The PDK used here is IHP SG13G2 with a modified .lib file: the timing, capacitance and power values were changed, while the .lef, .gds and wire RC files are unchanged. All results below are for the modified .lib, and differ from what the original PDK gives.

<file path="src/rtl/vector_sequencer.sv">
// rtl/vector_sequencer.sv - FIFO of (vector, hold) pairs played out on vec_out, each held 1+hold cycles
module vector_sequencer #(
  parameter int              BSIZE     = 3,
  parameter int              DEPTH     = 4,
  parameter int              HOLD_W    = 4,
  parameter logic [BSIZE-1:0] RESET_VEC = '0
) (
  input  logic                     clock,
  input  logic                     reset_n,
  input  logic                     start,
  input  logic                     ld_valid,
  output logic                     ld_ready,
  input  logic [BSIZE-1:0]         ld_vec,
  input  logic [HOLD_W-1:0]        ld_hold,
  output logic [BSIZE-1:0]         vec_out,
  output logic                     vec_strobe,
  output logic                     busy,
  output logic                     done,
  output logic [$clog2(DEPTH):0]   count
);

  localparam int AW = $clog2(DEPTH);
  localparam int CW = AW + 1;

  typedef enum logic [1:0] {
    S_IDLE,
    S_APPLY,
    S_HOLD,
    S_DONE
  } state_t;

  state_t              state_q, state_d;
  logic [BSIZE-1:0]    vec_mem [DEPTH];
  logic [HOLD_W-1:0]   hold_mem [DEPTH];
  logic [AW-1:0]       wr_ptr_q, rd_ptr_q;
  logic [CW-1:0]       count_q, count_d;
  logic [HOLD_W-1:0]   hold_q, hold_d;
  logic [BSIZE-1:0]    vec_q, vec_d;
  logic                strobe_q;
  logic                push, load, fifo_nonempty;

  // ld_ready comes only from the registered count, so a full FIFO never bypasses a pop
  assign ld_ready      = (count_q != CW'(DEPTH));
  assign push          = ld_valid && ld_ready;
  assign fifo_nonempty = (count_q != '0);

  always_comb begin
    state_d = state_q;
    hold_d  = hold_q;
    load    = 1'b0;
    case (state_q)
      S_IDLE, S_DONE: begin
        if (start) begin
          if (fifo_nonempty) load = 1'b1;
          else               state_d = S_DONE;
        end
      end
      S_APPLY: begin
        if (hold_q == '0) begin
          if (fifo_nonempty) load = 1'b1;
          else               state_d = S_DONE;
        end else begin
          state_d = S_HOLD;
        end
      end
      S_HOLD: begin
        if (hold_q == HOLD_W'(1)) begin
          if (fifo_nonempty) load = 1'b1;
          else               state_d = S_DONE;
        end else begin
          hold_d = hold_q - HOLD_W'(1);
        end
      end
      default: state_d = S_IDLE;
    endcase
    if (load) begin
      state_d = S_APPLY;
      hold_d  = hold_mem[rd_ptr_q];
    end
  end

  always_comb begin
    vec_d = load ? vec_mem[rd_ptr_q] : vec_q;
    case ({push, load})
      2'b10:   count_d = count_q + CW'(1);
      2'b01:   count_d = count_q - CW'(1);
      default: count_d = count_q;
    endcase
  end

  always_ff @(posedge clock) begin
    if (push) begin
      vec_mem[wr_ptr_q]  <= ld_vec;
      hold_mem[wr_ptr_q] <= ld_hold;
    end
  end

  always_ff @(posedge clock or negedge reset_n) begin
    if (!reset_n) begin
      state_q  <= S_IDLE;
      wr_ptr_q <= '0;
      rd_ptr_q <= '0;
      count_q  <= '0;
      hold_q   <= '0;
      vec_q    <= RESET_VEC;
      strobe_q <= 1'b0;
    end else begin
      state_q  <= state_d;
      count_q  <= count_d;
      hold_q   <= hold_d;
      vec_q    <= vec_d;
      strobe_q <= load;
      if (push) wr_ptr_q <= wr_ptr_q + AW'(1);
      if (load) rd_ptr_q <= rd_ptr_q + AW'(1);
    end
  end

  assign vec_out    = vec_q;
  assign vec_strobe = strobe_q;
  assign busy       = (state_q == S_APPLY) || (state_q == S_HOLD);
  assign done       = (state_q == S_DONE);
  assign count      = count_q;

endmodule

</file>
<file path="config.mk">
export PLATFORM = ihp-sg13g2
export DESIGN_NAME = vector_sequencer
export DESIGN_NICKNAME = d
export VERILOG_FILES = /design/src/rtl/vector_sequencer.sv
export SDC_FILE = /design/constraint.sdc
export NUM_CORES = 1
export LEC_CHECK = 0
export BUFFER_PORTS_ARGS = -buffer_cell sg13g2_buf_4
export CORE_AREA = 30 30 117 120
export CTS_CLUSTER_SIZE = 8
export DETAILED_ROUTE_END_ITERATION = 8
export DIE_AREA = 0 0 147 150
export LIB_FILES = /design/modified/sg13g2_stdcell_typ_1p20V_25C.lib
export PLACE_DENSITY = 0.71
export SYNTH_ARGS = -nofsm -noshare
export SYNTH_HDL_FRONTEND = slang
export SYNTH_SLANG_ARGS = --single-unit
</file>
<file path="constraint.sdc">
create_clock -name clock -period 1.6 [get_ports clock]
set_input_delay 0.08 -clock clock [delete_from_list [all_inputs] [get_ports clock]]
set_output_delay 0.08 -clock clock [all_outputs]
set_load 0.02 [all_outputs]
</file>
<file path="ihp-sg13g2_excerpts/config.mk">
# Excerpt of ihp-sg13g2/config.mk
# A value set with ?= is a default, which the design's own settings replace.
export DONT_USE_CELLS += \
sg13g2_lgcp_1 \
sg13g2_sighold \
sg13g2_slgcp_1 \
sg13g2_dfrbp_2
export CORE_MARGIN ?= 17.5
export PLACE_DENSITY ?= 0.65
export MIN_ROUTING_LAYER    ?= Metal2
export MAX_ROUTING_LAYER    ?= Metal5
</file>
<file path="ihp-sg13g2_excerpts/tech.lef">
# Excerpt of ihp-sg13g2/lef/sg13g2_tech.lef
LAYER Metal1
  TYPE ROUTING ;
  DIRECTION HORIZONTAL ;
  PITCH 0.42 ;
  WIDTH 0.16 ;
END Metal1
LAYER Metal2
  TYPE ROUTING ;
  DIRECTION VERTICAL ;
  PITCH 0.48 ;
  WIDTH 0.20 ;
END Metal2
LAYER Metal3
  TYPE ROUTING ;
  DIRECTION HORIZONTAL ;
  PITCH 0.42 ;
  WIDTH 0.20 ;
END Metal3
LAYER Metal4
  TYPE ROUTING ;
  DIRECTION VERTICAL ;
  PITCH 0.48 ;
  WIDTH 0.20 ;
END Metal4
LAYER Metal5
  TYPE ROUTING ;
  DIRECTION HORIZONTAL ;
  PITCH 0.42 ;
  WIDTH 0.20 ;
END Metal5
# Excerpt of ihp-sg13g2/lef/sg13g2_stdcell.lef
SITE CoreSite
  CLASS CORE ;
  SIZE 0.48 BY 3.78 ;
END CoreSite
</file>
<file path="ihp-sg13g2_excerpts/setRC.tcl">
# Excerpt of ihp-sg13g2/setRC.tcl
# Resistance in kohm and capacitance in pF, per um of wire. Final timing uses extracted values instead.
set_layer_rc -layer Metal2 -resistance 2.53519E-03 -capacitance 1.69121E-04
set_layer_rc -layer Metal3 -resistance 1.54329E-03 -capacitance 1.82832E-04
set_layer_rc -layer Metal4 -resistance 6.31424E-04 -capacitance 1.66454E-04
set_layer_rc -layer Metal5 -resistance 6.84051E-04 -capacitance 8.57431E-05
set_wire_rc -signal -resistance 2.07259E-03 -capacitance 1.73072E-04
set_wire_rc -clock -resistance 2.48603E-03 -capacitance 1.44812E-04
</file>
<file path="ihp-sg13g2_excerpts/modified/cells.lib">
/* modified .lib (not the original values) */
/* An excerpt, not the whole library; the values are the modified ones that the flow read. It holds,
   for a selection of cell families, the type with the most instances after synthesis of run 1. Some
   cells of the worst setup path after synthesis of run 1 are included. Delay tables are given for
   some arcs of that path, cut to the rows and columns near its slews and loads. Where several
   tables fit an arc's edges, the slowest sets its delay; tables that set no delay on this path are
   left out. Further tables are examples, with their first few index points only. Everything else is
   left out. */
/* /design/modified/sg13g2_stdcell_typ_1p20V_25C.lib (modified) */
library (sg13g2_stdcell_typ_1p20V_25C) {
  delay_model : table_lookup;
  capacitive_load_unit (1,pf);
  leakage_power_unit : "1pW";
  time_unit : "1ns";
  voltage_unit : "1V";
  input_threshold_pct_fall : 50;
  input_threshold_pct_rise : 50;
  nom_voltage : 1.2;
  output_threshold_pct_fall : 50;
  output_threshold_pct_rise : 50;
  slew_lower_threshold_pct_fall : 20;
  slew_lower_threshold_pct_rise : 20;
  slew_upper_threshold_pct_fall : 80;
  slew_upper_threshold_pct_rise : 80;
  power_lut_template (POWER_7x7ds1) {
    variable_1 : input_transition_time;
    variable_2 : total_output_net_capacitance;
  }
  lu_table_template (TIMING_DELAY_7x7ds1) {
    variable_1 : input_net_transition;
    variable_2 : total_output_net_capacitance;
  }
  power_lut_template (passive_POWER_7x1ds1) {
    variable_1 : input_transition_time;
  }
  cell (sg13g2_a221oi_1) {
    area : 14.5152;
    cell_leakage_power : 126.285;
    pin (Y) {
      direction : "output";
      function : "!((A1*A2)+(B1*B2)+C1)";
      timing () {
        related_pin : "B1";
        timing_sense : negative_unate;
        timing_type : combinational;
        when : "(A1 * !A2 * B2 * !C1)";
        cell_fall (TIMING_DELAY_7x7ds1) {
          index_1 ("0.0186, 0.0966, 0.174");
          index_2 ("0.001, 0.0234, 0.039");
          values ( \
            "0.0434138, 0.133516, 0.194728", \
            "0.0733734, 0.173724, 0.235357", \
            "0.0924444, 0.209209, 0.274031" \
          );
        }
      }
    }
    pin (A1) {
      direction : "input";
      capacitance : 0.00290722;
    }
    pin (A2) {
      direction : "input";
      capacitance : 0.00294242;
    }
    pin (B1) {
      direction : "input";
      capacitance : 0.00286604;
    }
    pin (B2) {
      direction : "input";
      capacitance : 0.00296018;
    }
    pin (C1) {
      direction : "input";
      capacitance : 0.00279878;
    }
  }
  cell (sg13g2_and2_1) {
    area : 9.072;
    cell_leakage_power : 152.747;
    pin (X) {
      direction : "output";
      function : "(A*B)";
      timing () {
        related_pin : "A";
        timing_sense : positive_unate;
        timing_type : combinational;
        cell_rise (TIMING_DELAY_7x7ds1) {
          index_1 ("0.0186, 0.0966, 0.174");
          index_2 ("0.001, 0.0234");
          values ( \
            "0.0596677, 0.121574", \
            "0.0886385, 0.151421", \
            "0.10765, 0.171176" \
          );
        }
      }
    }
    pin (A) {
      direction : "input";
      capacitance : 0.00272054;
    }
    pin (B) {
      direction : "input";
      capacitance : 0.00271365;
    }
  }
  cell (sg13g2_buf_1) {
    area : 7.2576;
    cell_leakage_power : 84.9441;
    pin (X) {
      direction : "output";
      function : "A";
    }
    pin (A) {
      direction : "input";
      capacitance : 0.00248973;
    }
  }
  cell (sg13g2_buf_8) {
    area : 23.5872;
    pin (X) {
      direction : "output";
      function : "A";
      timing () {
        related_pin : "A";
        timing_sense : positive_unate;
        timing_type : combinational;
        cell_rise (TIMING_DELAY_7x7ds1) {
          index_1 ("0.0186, 0.0966, 0.174");
          index_2 ("0.001, 0.1872");
          values ( \
            "0.0357571, 0.082375", \
            "0.0599542, 0.107325", \
            "0.0756966, 0.124324" \
          );
        }
      }
    }
    pin (A) {
      direction : "input";
      capacitance : 0.00942236;
    }
  }
  cell (sg13g2_dfrbpq_1) {
    area : 48.9888;
    cell_leakage_power : 311.415;
    pin (Q) {
      direction : "output";
      function : "IQ";
      timing () {
        related_pin : "CLK";
        timing_sense : non_unate;
        timing_type : rising_edge;
        cell_fall (TIMING_DELAY_7x7ds1) {
          index_1 ("0.0186, 0.0966");
          index_2 ("0.001, 0.0234, 0.039");
          values ( \
            "0.0879424, 0.119197, 0.138927", \
            "0.10938, 0.140706, 0.160514" \
          );
        }
      }
    }
    pin (CLK) {
      direction : "input";
      capacitance : 0.00318513;
      internal_power () {
        rise_power (passive_POWER_7x1ds1) {
          index_1 ("0.0186, 0.0966");
          values ( \
            "0.0129248, 0.0124728" \
          );
        }
      }
    }
    pin (D) {
      direction : "input";
      capacitance : 0.00163256;
    }
    pin (RESET_B) {
      direction : "input";
      capacitance : 0.00584966;
    }
    ff (IQ,IQN) {
      clear : "RESET_B'";
      clocked_on : "CLK";
      next_state : "D";
    }
  }
  cell (sg13g2_inv_1) {
    area : 5.4432;
    cell_leakage_power : 60.4831;
    pin (Y) {
      direction : "output";
      function : "!(A)";
      timing () {
        related_pin : "A";
        timing_sense : negative_unate;
        timing_type : combinational;
        cell_rise (TIMING_DELAY_7x7ds1) {
          index_1 ("0.0186, 0.0966, 0.174");
          index_2 ("0.001, 0.0234, 0.039");
          values ( \
            "0.0211816, 0.0874438, 0.131981", \
            "0.0410284, 0.1312, 0.177512", \
            "0.0509431, 0.165861, 0.217574" \
          );
        }
      }
    }
    pin (A) {
      direction : "input";
      capacitance : 0.00252336;
    }
  }
  cell (sg13g2_mux2_1) {
    area : 18.144;
    cell_leakage_power : 236.485;
    pin (X) {
      direction : "output";
      function : "(!S*A0)+(S*A1)";
      timing () {
        related_pin : "S";
        timing_sense : negative_unate;
        timing_type : combinational;
        when : "(A0 * !A1)";
        cell_fall (TIMING_DELAY_7x7ds1) {
          index_1 ("0.0186, 0.0966, 0.174");
          index_2 ("0.001, 0.0234");
          values ( \
            "0.099797, 0.147372", \
            "0.123834, 0.171358", \
            "0.139152, 0.18659" \
          );
        }
      }
      internal_power () {
        related_pin : "S";
        rise_power (POWER_7x7ds1) {
          index_1 ("0.0186, 0.0966");
          index_2 ("0.001, 0.0234, 0.039");
          values ( \
            "0.00608144, 0.00633644, 0.00635486", \
            "0.00602024, 0.00626231, 0.00630144" \
          );
        }
      }
    }
    pin (A0) {
      direction : "input";
      capacitance : 0.00278055;
    }
    pin (A1) {
      direction : "input";
      capacitance : 0.00288461;
    }
    pin (S) {
      direction : "input";
      capacitance : 0.00505031;
    }
  }
  cell (sg13g2_nand2b_1) {
    area : 9.072;
    cell_leakage_power : 87.4602;
    pin (Y) {
      direction : "output";
      function : "!(!A_N*B)";
      timing () {
        related_pin : "A_N";
        timing_sense : positive_unate;
        timing_type : combinational;
        cell_rise (TIMING_DELAY_7x7ds1) {
          index_1 ("0.0186, 0.0966");
          index_2 ("0.001, 0.0234");
          values ( \
            "0.0354211, 0.0799428", \
            "0.0580999, 0.10301" \
          );
        }
      }
    }
    pin (A_N) {
      direction : "input";
      capacitance : 0.00221976;
    }
    pin (B) {
      direction : "input";
      capacitance : 0.00299512;
    }
  }
  cell (sg13g2_nor3_2) {
    area : 16.3296;
    cell_leakage_power : 148.568;
    pin (Y) {
      direction : "output";
      function : "!(A+B+C)";
      timing () {
        related_pin : "A";
        timing_sense : negative_unate;
        timing_type : combinational;
        cell_rise (TIMING_DELAY_7x7ds1) {
          index_1 ("0.0186, 0.0966");
          index_2 ("0.001, 0.0468");
          values ( \
            "0.0509689, 0.200394", \
            "0.06927, 0.220366" \
          );
        }
      }
      timing () {
        related_pin : "B";
        timing_sense : negative_unate;
        timing_type : combinational;
        cell_rise (TIMING_DELAY_7x7ds1) {
          index_1 ("0.0966, 0.174, 0.3294");
          index_2 ("0.001, 0.0468, 0.078");
          values ( \
            "0.0651478, 0.217896, 0.318484", \
            "0.0757776, 0.237013, 0.337793", \
            "0.0889264, 0.273513, 0.37676" \
          );
        }
      }
    }
    pin (A) {
      direction : "input";
      capacitance : 0.00478054;
    }
    pin (B) {
      direction : "input";
      capacitance : 0.00477399;
    }
    pin (C) {
      direction : "input";
      capacitance : 0.00462464;
    }
  }
  cell (sg13g2_o21ai_1) {
    area : 9.072;
    cell_leakage_power : 102.578;
    pin (Y) {
      direction : "output";
      function : "!((A1+A2)*B1)";
      timing () {
        related_pin : "A1";
        timing_sense : negative_unate;
        timing_type : combinational;
        cell_rise (TIMING_DELAY_7x7ds1) {
          index_1 ("0.0186, 0.0966, 0.174");
          index_2 ("0.001, 0.0234");
          values ( \
            "0.0461206, 0.154303", \
            "0.0657903, 0.176662", \
            "0.07858, 0.195798" \
          );
        }
      }
    }
    pin (A1) {
      direction : "input";
      capacitance : 0.00407958;
    }
    pin (A2) {
      direction : "input";
      capacitance : 0.00404213;
    }
    pin (B1) {
      direction : "input";
      capacitance : 0.00388365;
    }
  }
  cell (sg13g2_or3_1) {
    area : 12.7008;
    cell_leakage_power : 114.608;
    pin (X) {
      direction : "output";
      function : "(A+B+C)";
      timing () {
        related_pin : "A";
        timing_sense : positive_unate;
        timing_type : combinational;
        cell_rise (TIMING_DELAY_7x7ds1) {
          index_1 ("0.0186, 0.0966, 0.174");
          index_2 ("0.001, 0.0234, 0.039");
          values ( \
            "0.045835, 0.0938599, 0.124894", \
            "0.0748638, 0.123169, 0.154174", \
            "0.0945997, 0.14368, 0.174659" \
          );
        }
      }
    }
    pin (A) {
      direction : "input";
      capacitance : 0.00316496;
    }
    pin (B) {
      direction : "input";
      capacitance : 0.00308371;
    }
    pin (C) {
      direction : "input";
      capacitance : 0.00293176;
    }
  }
  cell (sg13g2_tiehi) {
    area : 7.2576;
    cell_leakage_power : 48.1949;
    pin (L_HI) {
      direction : "output";
      function : "1";
    }
  }
  cell (sg13g2_xor2_1) {
    area : 14.5152;
    cell_leakage_power : 125.676;
    pin (X) {
      direction : "output";
      function : "(A^B)";
      timing () {
        related_pin : "A";
        timing_sense : non_unate;
        timing_type : combinational;
        cell_rise (TIMING_DELAY_7x7ds1) {
          index_1 ("0.0186, 0.0966");
          index_2 ("0.001, 0.0234, 0.039");
          values ( \
            "0.0458064, 0.14872, 0.219206", \
            "0.0681249, 0.174538, 0.245253" \
          );
        }
      }
      internal_power () {
        related_pin : "B";
        rise_power (POWER_7x7ds1) {
          index_1 ("0.0186, 0.0966");
          index_2 ("0.001, 0.0234");
          values ( \
            "0.00705047, 0.00663504", \
            "0.00635904, 0.00630396" \
          );
        }
      }
    }
    pin (A) {
      direction : "input";
      capacitance : 0.0052282;
    }
    pin (B) {
      direction : "input";
      capacitance : 0.00467341;
    }
  }
}
</file>
The following results are with the modified .lib, not the original.
The excerpt's cells in the synthesized netlist of run 1
- instances and area (cell type ; count ; area (um2)):
    dfrbpq_1 ; 45 ; 2204.5
    mux2_1 ; 36 ; 653.2
    o21ai_1 ; 7 ; 63.5
    inv_1 ; 7 ; 38.1
    nand2b_1 ; 6 ; 54.4
    xor2_1 ; 5 ; 72.6
    buf_1 ; 5 ; 36.3
    nor3_2 ; 4 ; 65.3
    a221oi_1 ; 4 ; 58.1
    or3_1 ; 3 ; 38.1
    buf_8 ; 2 ; 47.2
    and2_1 ; 2 ; 18.1
    tiehi ; 1 ; 7.3
    types not in the excerpt (15) ; 41 ; 622.2
    all cells ; 168 ; 3978.9

Worst setup path after synthesis of run 1, arc by arc
OpenSTA, ideal clock, no wires.
- path kind: register to register
- launch clock arrival: 0.0000 ns
- arcs (cell type ; timing arc ; transitions ; input transition (ns) ; fanout ; output load (pF) ; cell delay (ns) ; output arrival (ns)):
    dfrbpq_1 ; CLK -> Q ; rise -> fall ; 0.0000 ; 4 ; 0.0136 ; 0.1004 ; 0.1004
    nor3_2 ; A -> Y ; fall -> rise ; 0.0289 ; 10 ; 0.0291 ; 0.1453 ; 0.2457
    a221oi_1 ; B1 -> Y ; rise -> fall ; 0.1566 ; 4 ; 0.0135 ; 0.1512 ; 0.3969
    nor3_2 ; B -> Y ; fall -> rise ; 0.1264 ; 1 ; 0.0096 ; 0.0985 ; 0.4954
    buf_8 ; A -> X ; rise -> rise ; 0.0804 ; 10 ; 0.0472 ; 0.0666 ; 0.5620
    mux2_1 ; S -> X ; rise -> fall ; 0.0250 ; 1 ; 0.0016 ; 0.1032 ; 0.6652
- arrival time: 0.6652 ns
- required time: 1.5323 ns
- setup slack: 0.8671 ns

The following results are with the modified .lib, not the original.
==> results of run 1 <==
[layout by cell type, fill, tap and decap left out, types with 5 or more instances in the layout]
master    count
buf_4        29
xor2_1        5
tiehi        28
mux2_1       36
mux4_1        7
o21ai_1       7
nand2b_1      6
inv_1         7
buf_1        10
dfrbpq_1     45
[flip-flops by register name, indices dropped and copies added (netlist names)]
register / cells
state_q: 2
vec_strobe: 1
hold_q: 4
count: 3
hold_mem: 16
vec_mem: 12
rd_ptr_q: 2
wr_ptr_q: 2
vec_out: 3
[area by class of cell]
| type | count | share of cell area |
|---|---|---|
| clock buffers | 12 | 0.0342 |
| inverters | 7 | 0.00826 |
| multi-input cells | 108 | 0.357 |
| flip-flops and latches | 45 | 0.478 |
| tie cells | 28 | 0.0441 |
| repair buffers | 30 | 0.0787 |
[final timing paths]
| path | endpoint |
|---|---|
| setup / recovery | hold_q[2] |
| hold / removal | wr_ptr_q[1] |
| setup reg to reg | hold_q[2] |
| hold reg to reg | wr_ptr_q[0] |
| max in group asynchronous | count[2] |
| min in group clock | hold_mem[1][1] |
[cells by family (layout without fill, tap and decap cells)]
| group | after synthesis | count (layout) | share of synthesized area |
|---|---|---|---|
| DFF | 45 | 45 | 0.554 |
| and+or+nand+nor | 37 | 37 | 0.0985 |
| muxes | 43 | 43 | 0.231 |
| AOI/OAI and AO/OA | 19 | 19 | 0.0510 |
| other | 1 | 28 | 0.00182 |
| buffers and inverters | 14 | 49 | 0.0306 |
| xor gates and xnor gates | 9 | 9 | 0.0328 |
[routing by layer]
| layer | up-vias | track usage | part of all wire |
|---|---|---|---|
| Metal1 | 753 | - | - |
| Metal2 | 684 | 0.107 | 0.55 |
| Metal3 | 22 | 0.0645 | 0.43 |
| Metal4 | 0 | 0 | 0.021 |
| Metal5 | - | 0 | 0 |
[power breakdown]
part,internal [mW],total [mW],switching [mW]
combinational,0.717,1.40,0.680
sequential,2.73,2.99,0.263
clock,0.222,0.481,0.259
[per-stage QoR]
step           hold slack [ns]  utilization  power (mW)
2_1_floorplan            0.135            -        4.00
3_3_place_gp             0.176        0.593        4.34
3_5_place_dp             0.184        0.593        4.41
4_1_cts                 0.0574        0.614        4.91
5_1_grt                 0.0513        0.614        5.11
6_report                0.0602        0.614        4.87
==> metrics.csv, run 1 <==
stage,metric,value,unit
synthesis,synthFlopType,dfrbpq_1,
synthesis,ys_seq_area_frac,0.554,
routing,wl_metal2,3.55,mm
cells_and_area,fillCellCount,361,
synthesis,synthTopCellsByCount,"45 x dfrbpq_1, 36 x mux2_1, 7 x inv_1, 7 x mux4_1, 7 x o21ai_1",
synthesis,synth_top_area_cell,dfrbpq_1,
timing,finClkSkew,0.00265,ns
power_and_ir_drop,powerDensity,1060,nW/um^2
synthesis,synth_top_area_frac,0.554,
synthesis,yosysMostFrequentCell,dfrbpq_1,
placed_design,post-place-ws,0.649,ns
setup_path,slowest_delay,0.16,ns
floorplanning,num_rows,23,
placed_design,place.gp.congestion,0.495,
global_routing,grt_start_max_net_pins,9,
routing,wl_per_cell,27.9,um
cells_and_area,diodes,0,
run,drv_cap,0,
cells_and_area,fin_nets,240,
cells_and_area,seq_area,2200,um^2
cells_and_area,syn_to_final_growth,15.9,%
clocking,clk_latency,0.14,ns
placed_design,place_inst,218,
timing,fin_crit_sh,0.599,
power_and_ir_drop,ir_drop,0.00355,V
synthesis,ys.warnings.count,1,
placed_design,dp_hpwl,4.94,mm
min_path,hold_class,primary input to async pin,
setup_path,worst-path-stages,6,
setup_path,critPathMaxFanout,8,
setup_path,cp_slowest_cell,nor3_2,
synthesis,synth_area_per_cell,23.7,um^2
timing,max_freq,1040,MHz
routing,vias,1459,
global_routing,gr-total-overflow,0,
clocking,post-cts-setup-buffers,0,
timing,fin_tns_setup,0,ns
floorplanning,tap_cells,0,
clocking,cts_buffers,9,
clocking,h-tree-depth,3,
timing,slew_headroom,0.862,
routing,finalWirelength,6.41,mm
cells_and_area,multi_input_area,1650,um^2
routing,drt_iter0_markers,84,
routing,postRouteAntennaNets,0,
timing,fin_ws,0.641,ns
setup_path,cp.required,1.67,ns
routing,drt_first_pass_iters,4,
clocking,cts_tree,built,
setup_path,crit_type,flop to flop,
setup_path,cpMostUsedCell,buf_1,
floorplanning,die_w,147,um
floorplanning,coreArea,7510,um^2
floorplanning,fp.dieArea,22100,um^2
timing,hold_viol_final,0,
setup_path,regToRegStartpoint,state_q[1],
routing,routed_via_density,6.34,
global_routing,grt_pass1_vias,1538,
global_routing,grt_pass1_wl,10.0,mm
synthesis,syn_inst,168,
global_routing,antenna_found_initial,0,
clocking,cts.sinks,45,
clocking,postCtsHoldBufs,0,
setup_path,crit_chain,buf_1 > and2_1 > a221oi_1 > nor3_2 > buf_1 > mux2_1,
setup_path,crit_path_start,state_q[1],
synthesis,ys_ff_latch,45,
timing,drv_slew,0,
timing,setup_violations,0,
synthesis,synth_cell_types,28,
setup_path,r2r_setup_slack,0.64,ns
setup_path,path_buf_inv,2,
placed_design,placed_area,4450,um^2
timing,tightest_slew,0.347,ns
global_routing,grt.total_usage,0.0415,
setup_path,cpLargestDelayFamily,simple AND/OR/NAND/NOR gates,
timing,grt_setup_unrepaired,no,
routing,metal3_wirelength,2.73,mm
placed_design,io_buffers,20,
timing,finalCriticalPeriod,0.959,ns
floorplanning,start_util,0.530,
clocking,cts_resized,0,
power_and_ir_drop,p_leak,173,nW
setup_path,critical_path_arrival,1.03,ns
status,status,"complete, no violations",
setup_path,worstSetupStartpointType,flop,
routing,dr_wl_metal4,136,um
cells_and_area,drive_gt1_frac,0.165,
timing,drv_fanout,0,
clocking,cts_buffer_depth,2,
synthesis,synth.area.top_cells,"dfrbpq_1 55%, mux2_1 16%, mux4_1 6.7%, xor2_1 1.8%, nor3_2 1.6%",
cells_and_area,fin_area,4610,um^2
setup_path,reg2reg_depth,6,
routing,drcViolationCount,0,
floorplanning,ios,21,
clocking,cts.clk_slew.worst_paths,0.03,ns
clocking,clock-root-buffer,buf_4,
cells_and_area,fin_cells,230,
floorplanning,dieHeight,150,um
setup_path,endpoint_kind,flop,
synthesis,syn_area,3980,um^2
Power figures use the tool's default switching activity.
==> run 2: changes to the inputs <==
- clock period: 1.6 -> 0.9 ns (I/O delays scaled with it)
The following results are with the modified .lib, not the original.
==> metrics.csv, run 2 (synthesis gave the netlist of run 1 again) <==
stage,metric,value,unit,change
routing,drt_first_pass_iters,4,,unchanged
power_and_ir_drop,p_leak,167,nW,was 173 nW
setup_path,slowest_delay,0.35,ns,was 0.16 ns
global_routing,grt_pass1_vias,1536,,was 1538
setup_path,reg2reg_depth,4,,was 6
timing,hold_viol_final,0,,unchanged
timing,grt_setup_unrepaired,no,,unchanged
timing,finalCriticalPeriod,0.802,ns,was 0.959 ns
setup_path,critical_path_arrival,0.88,ns,was 1.03 ns
timing,slew_headroom,0.835,,was 0.862
routing,vias,1483,,was 1459
global_routing,gr-total-overflow,0,,unchanged
setup_path,endpoint_kind,flop,,unchanged
clocking,cts.clk_slew.worst_paths,0.03,ns,about the same
setup_path,cp_slowest_cell,nand4_1,,was nor3_2
setup_path,cpMostUsedCell,or2_1,,was buf_1
setup_path,crit_path_start,count[0],,was state_q[1]
floorplanning,tap_cells,0,,unchanged
cells_and_area,drive_gt1_frac,0.172,,was 0.165
setup_path,regToRegStartpoint,count[0],,was state_q[1]
timing,drv_slew,0,,unchanged
setup_path,crit_path_end,hold_mem[2][0],,was hold_q[2]
timing,fin_crit_sh,0.891,,was 0.599
run,drv_cap,0,,unchanged
floorplanning,coreArea,7510,um^2,unchanged
setup_path,cp.required,0.97,ns,was 1.67 ns
setup_path,r2r_setup_slack,0.1,ns,was 0.64 ns
status,status,"complete, no violations",,unchanged
clocking,cts.sinks,45,,unchanged
clocking,postCtsHoldBufs,0,,unchanged
global_routing,antenna_found_initial,0,,unchanged
routing,finalWirelength,6.52,mm,was 6.41 mm
cells_and_area,syn_to_final_growth,18.4,%,was 15.9%
routing,wl_metal2,3.58,mm,was 3.55 mm
routing,dr_wl_metal4,208,um,was 136 um
cells_and_area,most-common-layout-cells,"45 x dfrbpq_1, 36 x mux2_1, 29 x buf_4, 28 x tiehi, 16 x buf_1",,"was 45 x dfrbpq_1, 36 x mux2_1, 29 x buf_4, 28 x tiehi, 10 x buf_1"
timing,setup_violations,0,,unchanged
placed_design,place.gp.congestion,0.498,,was 0.495
power_and_ir_drop,powerDensity,1860,nW/um^2,was 1060 nW/um^2
setup_path,r2r_end,hold_mem[2][0],,was hold_q[2]
clocking,h-tree-depth,3,,unchanged
cells_and_area,final_common_cell,dfrbpq_1,,unchanged
routing,highest_layer,Metal4,,unchanged
placed_design,dp_hpwl,5.09,mm,was 4.94 mm
clocking,cts_tree,built,,unchanged
floorplanning,num_rows,23,,unchanged
routing,metal3_wirelength,2.74,mm,was 2.73 mm
timing,fin_tns_setup,0,ns,unchanged
timing,drv_fanout,0,,unchanged
power_and_ir_drop,ir_drop,0.0143,V,was 0.00355 V
setup_path,crit_chain,or2_1 > or2_1 > nand4_1 > mux2_1,,was buf_1 > and2_1 > a221oi_1 > nor3_2 > buf_1 > mux2_1
setup_path,worstSetupStartpointType,flop,,unchanged
clocking,cts_buffers,9,,unchanged
routing,wl_per_cell,27.3,um,was 27.9 um
cells_and_area,top_regs,"hold_mem: 16 flops, vec_mem: 12 flops, hold_q: 4 flops",,unchanged
placed_design,io_buffers,20,,unchanged
floorplanning,dieHeight,150,um,unchanged
floorplanning,start_util,0.530,,unchanged
global_routing,grt_start_max_net_pins,9,,unchanged
timing,fin_ws,0.0979,ns,was 0.641 ns
power_and_ir_drop,p_total,8.78,mW,was 4.87 mW
floorplanning,die_w,147,um,unchanged
routing,drt_iter0_markers,81,,was 84
min_path,hold_class,primary input to async pin,,unchanged
routing,routed_via_density,6.21,,was 6.34
floorplanning,ios,21,,unchanged
clocking,clk_latency,0.14,ns,about the same
clocking,cts_resized,0,,unchanged
clocking,cts_buffer_depth,2,,unchanged
global_routing,grt_pass1_wl,10.1,mm,was 10.0 mm
clocking,post-cts-setup-buffers,0,,unchanged
cells_and_area,largest_reg_flops,16,,unchanged
setup_path,crit_type,flop to flop,,unchanged
timing,max_freq,1250,MHz,was 1040 MHz
cells_and_area,fin_cells,239,,was 230
clocking,clock-root-buffer,buf_4,,unchanged
placed_design,post-place-ws,0.0927,ns,was 0.649 ns
setup_path,critPathMaxFanout,7,,was 8
routing,drcViolationCount,0,,unchanged
timing,tightest_slew,0.414,ns,was 0.347 ns
floorplanning,fp.dieArea,22100,um^2,unchanged
timing,finClkSkew,0.00368,ns,was 0.00265 ns
routing,postRouteAntennaNets,0,,unchanged
global_routing,grt.total_usage,0.0419,,was 0.0415
cells_and_area,diodes,0,,unchanged
cells_and_area,fin_nets,249,,was 240
cells_and_area,largest-register,hold_mem,,unchanged
placed_design,place_inst,227,,was 218
## run 2: per-layer routing
metal / GRT usage / vias to the layer above
Metal5: 0 / -
Metal4: 0 / 0
Metal3: 0.0623 / 41
Metal2: 0.112 / 674
Metal1: - / 768
## run 2: worst min path at each step
stage	startpoint	to	slack (ns)	depth (start not counted)
final	reset_n	count[0]	0.03	1
after global routing	reset_n	count[0]	0.02	1
after CTS	reset_n	count[0]	0.02	1
after detailed placement	reset_n	wr_ptr_q[1]	0.17	1
after global placement	reset_n	rd_ptr_q[1]	0.17	1
after floorplan	reset_n	count[0]	0.10	0
## run 2: area by class of cell
cell class                      count  area (um^2)
Sequential cell                    45         2200
Multi-Input combinational cell    108         1650
Tie cell                           28          203
Timing Repair Buffer               39          463
Inverter                            7         38.1
Clock buffer                       12          158
Fill cell                         358         2800
## run 2: where the power goes
group          switching (mW)  internal [mW]
clock                   0.472          0.395
sequential              0.477           4.85
combinational            1.22           1.36
## run 2: worst max-delay path: cells and delay by family, from the launching register on
kind | cells | cell delay, ns
multiplexers | 1 | 0.16
flip-flops | 1 | 0.10
AND/OR/NAND/NOR | 3 | 0.47
## run 2: stage by stage
stage | hold slack [ns] | util | area, um^2
floorplan | 0.100 | - | 4170
global placement | 0.173 | 0.606 | 4550
detailed placement | 0.172 | 0.606 | 4550
CTS | 0.0224 | 0.627 | 4710
global route | 0.0165 | 0.627 | 4710
finish | 0.0272 | 0.627 | 4710
==> run 3: changes to the inputs <==
- CORE_AREA: 30 30 117 120 -> 30 30 140 143
- DIE_AREA: 0 0 147 150 -> 0 0 170 173
- PLACE_DENSITY: 0.71 -> 0.47
The following results are with the modified .lib, not the original.
==> metrics.csv, run 3 (synthesis gave the netlist of run 1 again) <==
stage,metric,value,unit,change
placed_design,io_buffers,20,,unchanged
cells_and_area,fin_nets,252,,was 249
floorplanning,coreArea,12000,um^2,was 7510 um^2
routing,drcViolationCount,0,,unchanged
power_and_ir_drop,powerDensity,1870,nW/um^2,was 1860 nW/um^2
cells_and_area,final_common_cell,dfrbpq_1,,unchanged
power_and_ir_drop,ir_drop,0.0113,V,was 0.0143 V
global_routing,grt_pass1_wl,10.7,mm,was 10.1 mm
global_routing,antenna_found_initial,0,,unchanged
cells_and_area,most-common-layout-cells,"45 x dfrbpq_1, 36 x mux2_1, 29 x buf_4, 28 x tiehi, 17 x buf_1",,"was 45 x dfrbpq_1, 36 x mux2_1, 29 x buf_4, 28 x tiehi, 16 x buf_1"
setup_path,endpoint_kind,flop,,unchanged
global_routing,grt_start_max_net_pins,9,,unchanged
clocking,cts.clk_slew.worst_paths,0.03,ns,about the same
status,status,"complete, no violations",,unchanged
clocking,cts_tree,built,,unchanged
global_routing,metal3_usage,0.0543,,was 0.0623
cells_and_area,multi_input_area,1650,um^2,unchanged
global_routing,grt.total_usage,0.0332,,was 0.0419
timing,slew_headroom,0.827,,was 0.835
clocking,cts_buffers,9,,unchanged
floorplanning,die_w,170,um,was 147 um
placed_design,place.gp.congestion,0.493,,was 0.498
global_routing,grt_pass1_vias,1547,,was 1536
floorplanning,fp.dieArea,29400,um^2,was 22100 um^2
floorplanning,ios,21,,unchanged
clocking,clk_latency,0.14,ns,about the same
routing,postRouteAntennaNets,0,,unchanged
power_and_ir_drop,p_total,8.79,mW,was 8.78 mW
timing,fin_crit_sh,0.924,,was 0.891
setup_path,cp.required,0.97,ns,about the same
timing,max_freq,1200,MHz,was 1250 MHz
routing,finalWirelength,6.99,mm,was 6.52 mm
global_routing,gr-total-overflow,0,,unchanged
routing,drt_iter0_markers,94,,was 81
floorplanning,tap_cells,0,,unchanged
floorplanning,dieHeight,173,um,was 150 um
timing,drv_fanout,0,,unchanged
placed_design,dp_hpwl,5.27,mm,was 5.09 mm
timing,hold_viol_final,0,,unchanged
cells_and_area,fillCellCount,736,,was 358
timing,tightest_slew,0.435,ns,was 0.414 ns
routing,wl_per_cell,28.9,um,was 27.3 um
global_routing,busiest_layer,Metal2,,unchanged
routing,routed_via_density,6.07,,was 6.21
clocking,h-tree-depth,3,,unchanged
min_path,hold_class,primary input to async pin,,unchanged
global_routing,grt_use_metal4,0.00341,,was 0
clocking,clock-root-buffer,buf_4,,unchanged
routing,drt_first_pass_iters,4,,unchanged
cells_and_area,seq_area,2200,um^2,unchanged
floorplanning,num_rows,29,,was 23
clocking,cts.sinks,45,,unchanged
clocking,postCtsHoldBufs,0,,unchanged
routing,vias,1470,,was 1483
cells_and_area,largest-register,hold_mem,,unchanged
setup_path,crit_type,flop to flop,,unchanged
clocking,cts_resized,0,,unchanged
timing,finalCriticalPeriod,0.831,ns,was 0.802 ns
setup_path,critical_path_arrival,0.91,ns,was 0.88 ns
setup_path,worstSetupStartpointType,flop,,unchanged
clocking,post-cts-setup-buffers,0,,unchanged
timing,fin_tns_setup,0,ns,unchanged
global_routing,grtUsagemetal2,0.0776,,was 0.112
clocking,cts_buffer_depth,2,,unchanged
timing,setup_violations,0,,unchanged
cells_and_area,drive_gt1_frac,0.178,,was 0.172
cells_and_area,diodes,0,,unchanged
power_and_ir_drop,p_leak,394,nW,was 167 nW
setup_path,critPathMaxFanout,7,,unchanged
cells_and_area,largest_reg_flops,16,,unchanged
floorplanning,start_util,0.332,,was 0.530
timing,finClkSkew,0.00345,ns,was 0.00368 ns
cells_and_area,top_regs,"hold_mem: 16 flops, vec_mem: 12 flops, hold_q: 4 flops",,unchanged
run,drv_cap,0,,unchanged
timing,grt_setup_unrepaired,no,,unchanged
cells_and_area,syn_to_final_growth,18.3,%,was 18.4%
timing,drv_slew,0,,unchanged
[run 3: per-stage QoR]
stage	std cells	hold slack, ns	utilization	cell area, um^2	setup WS, ns
final	242	0.0149	0.392	4710	0.0685
after global routing	242	0.000410	0.392	4710	0.00607
after CTS	237	0.00697	0.389	4670	0.0320
after detailed placement	225	0.156	0.376	4510	0.0368
after global placement	225	0.157	0.376	4510	0.0383
after floorplan	195	0.100	-	4170	0.167
[run 3: where the power goes]
group	internal [mW]	switching (mW)	total [mW]
Clock	0.395	0.465	0.860
Combinational	1.35	1.26	2.60
Sequential	4.85	0.476	5.33
Total	6.60	2.20	8.79
[run 3: path summary, 6_finish.rpt]
check,start,to,slack (ns),cells past startpoint
setup / recovery,hold_q[0],hold_q[1],0.07,5
hold / removal,reset_n,state_q[0],0.01,1
setup reg to reg,hold_q[0],hold_q[1],0.07,5
hold reg to reg,wr_ptr_q[0],wr_ptr_q[0],0.19,1
max in group asynchronous,reset_n,rd_ptr_q[0],0.69,2
min in group clock,ld_vec[1],vec_mem[0][1],0.04,2
[run 3: critical path, stage by stage, from the launching register on]
cell and delay [ns]:
dfrbpq_1 0.15, and2_1 0.12, a221oi_1 0.10, nor3_2 0.09, buf_1 0.16, mux2_1 0.14
[run 3: cell type report]
type,count,area share
clock buffer,12,0.0335
inverter,7,0.00809
multi-input combinational,108,0.350
sequential,45,0.468
tie,28,0.0432
timing repair buffer,42,0.0975
[run 3: metal layers]
layer / wire length (um) / vias up
Metal1: - / 775
Metal2: 3520 / 647
Metal3: 3130 / 48
Metal4: 337 / 0
Metal5: 0 / -
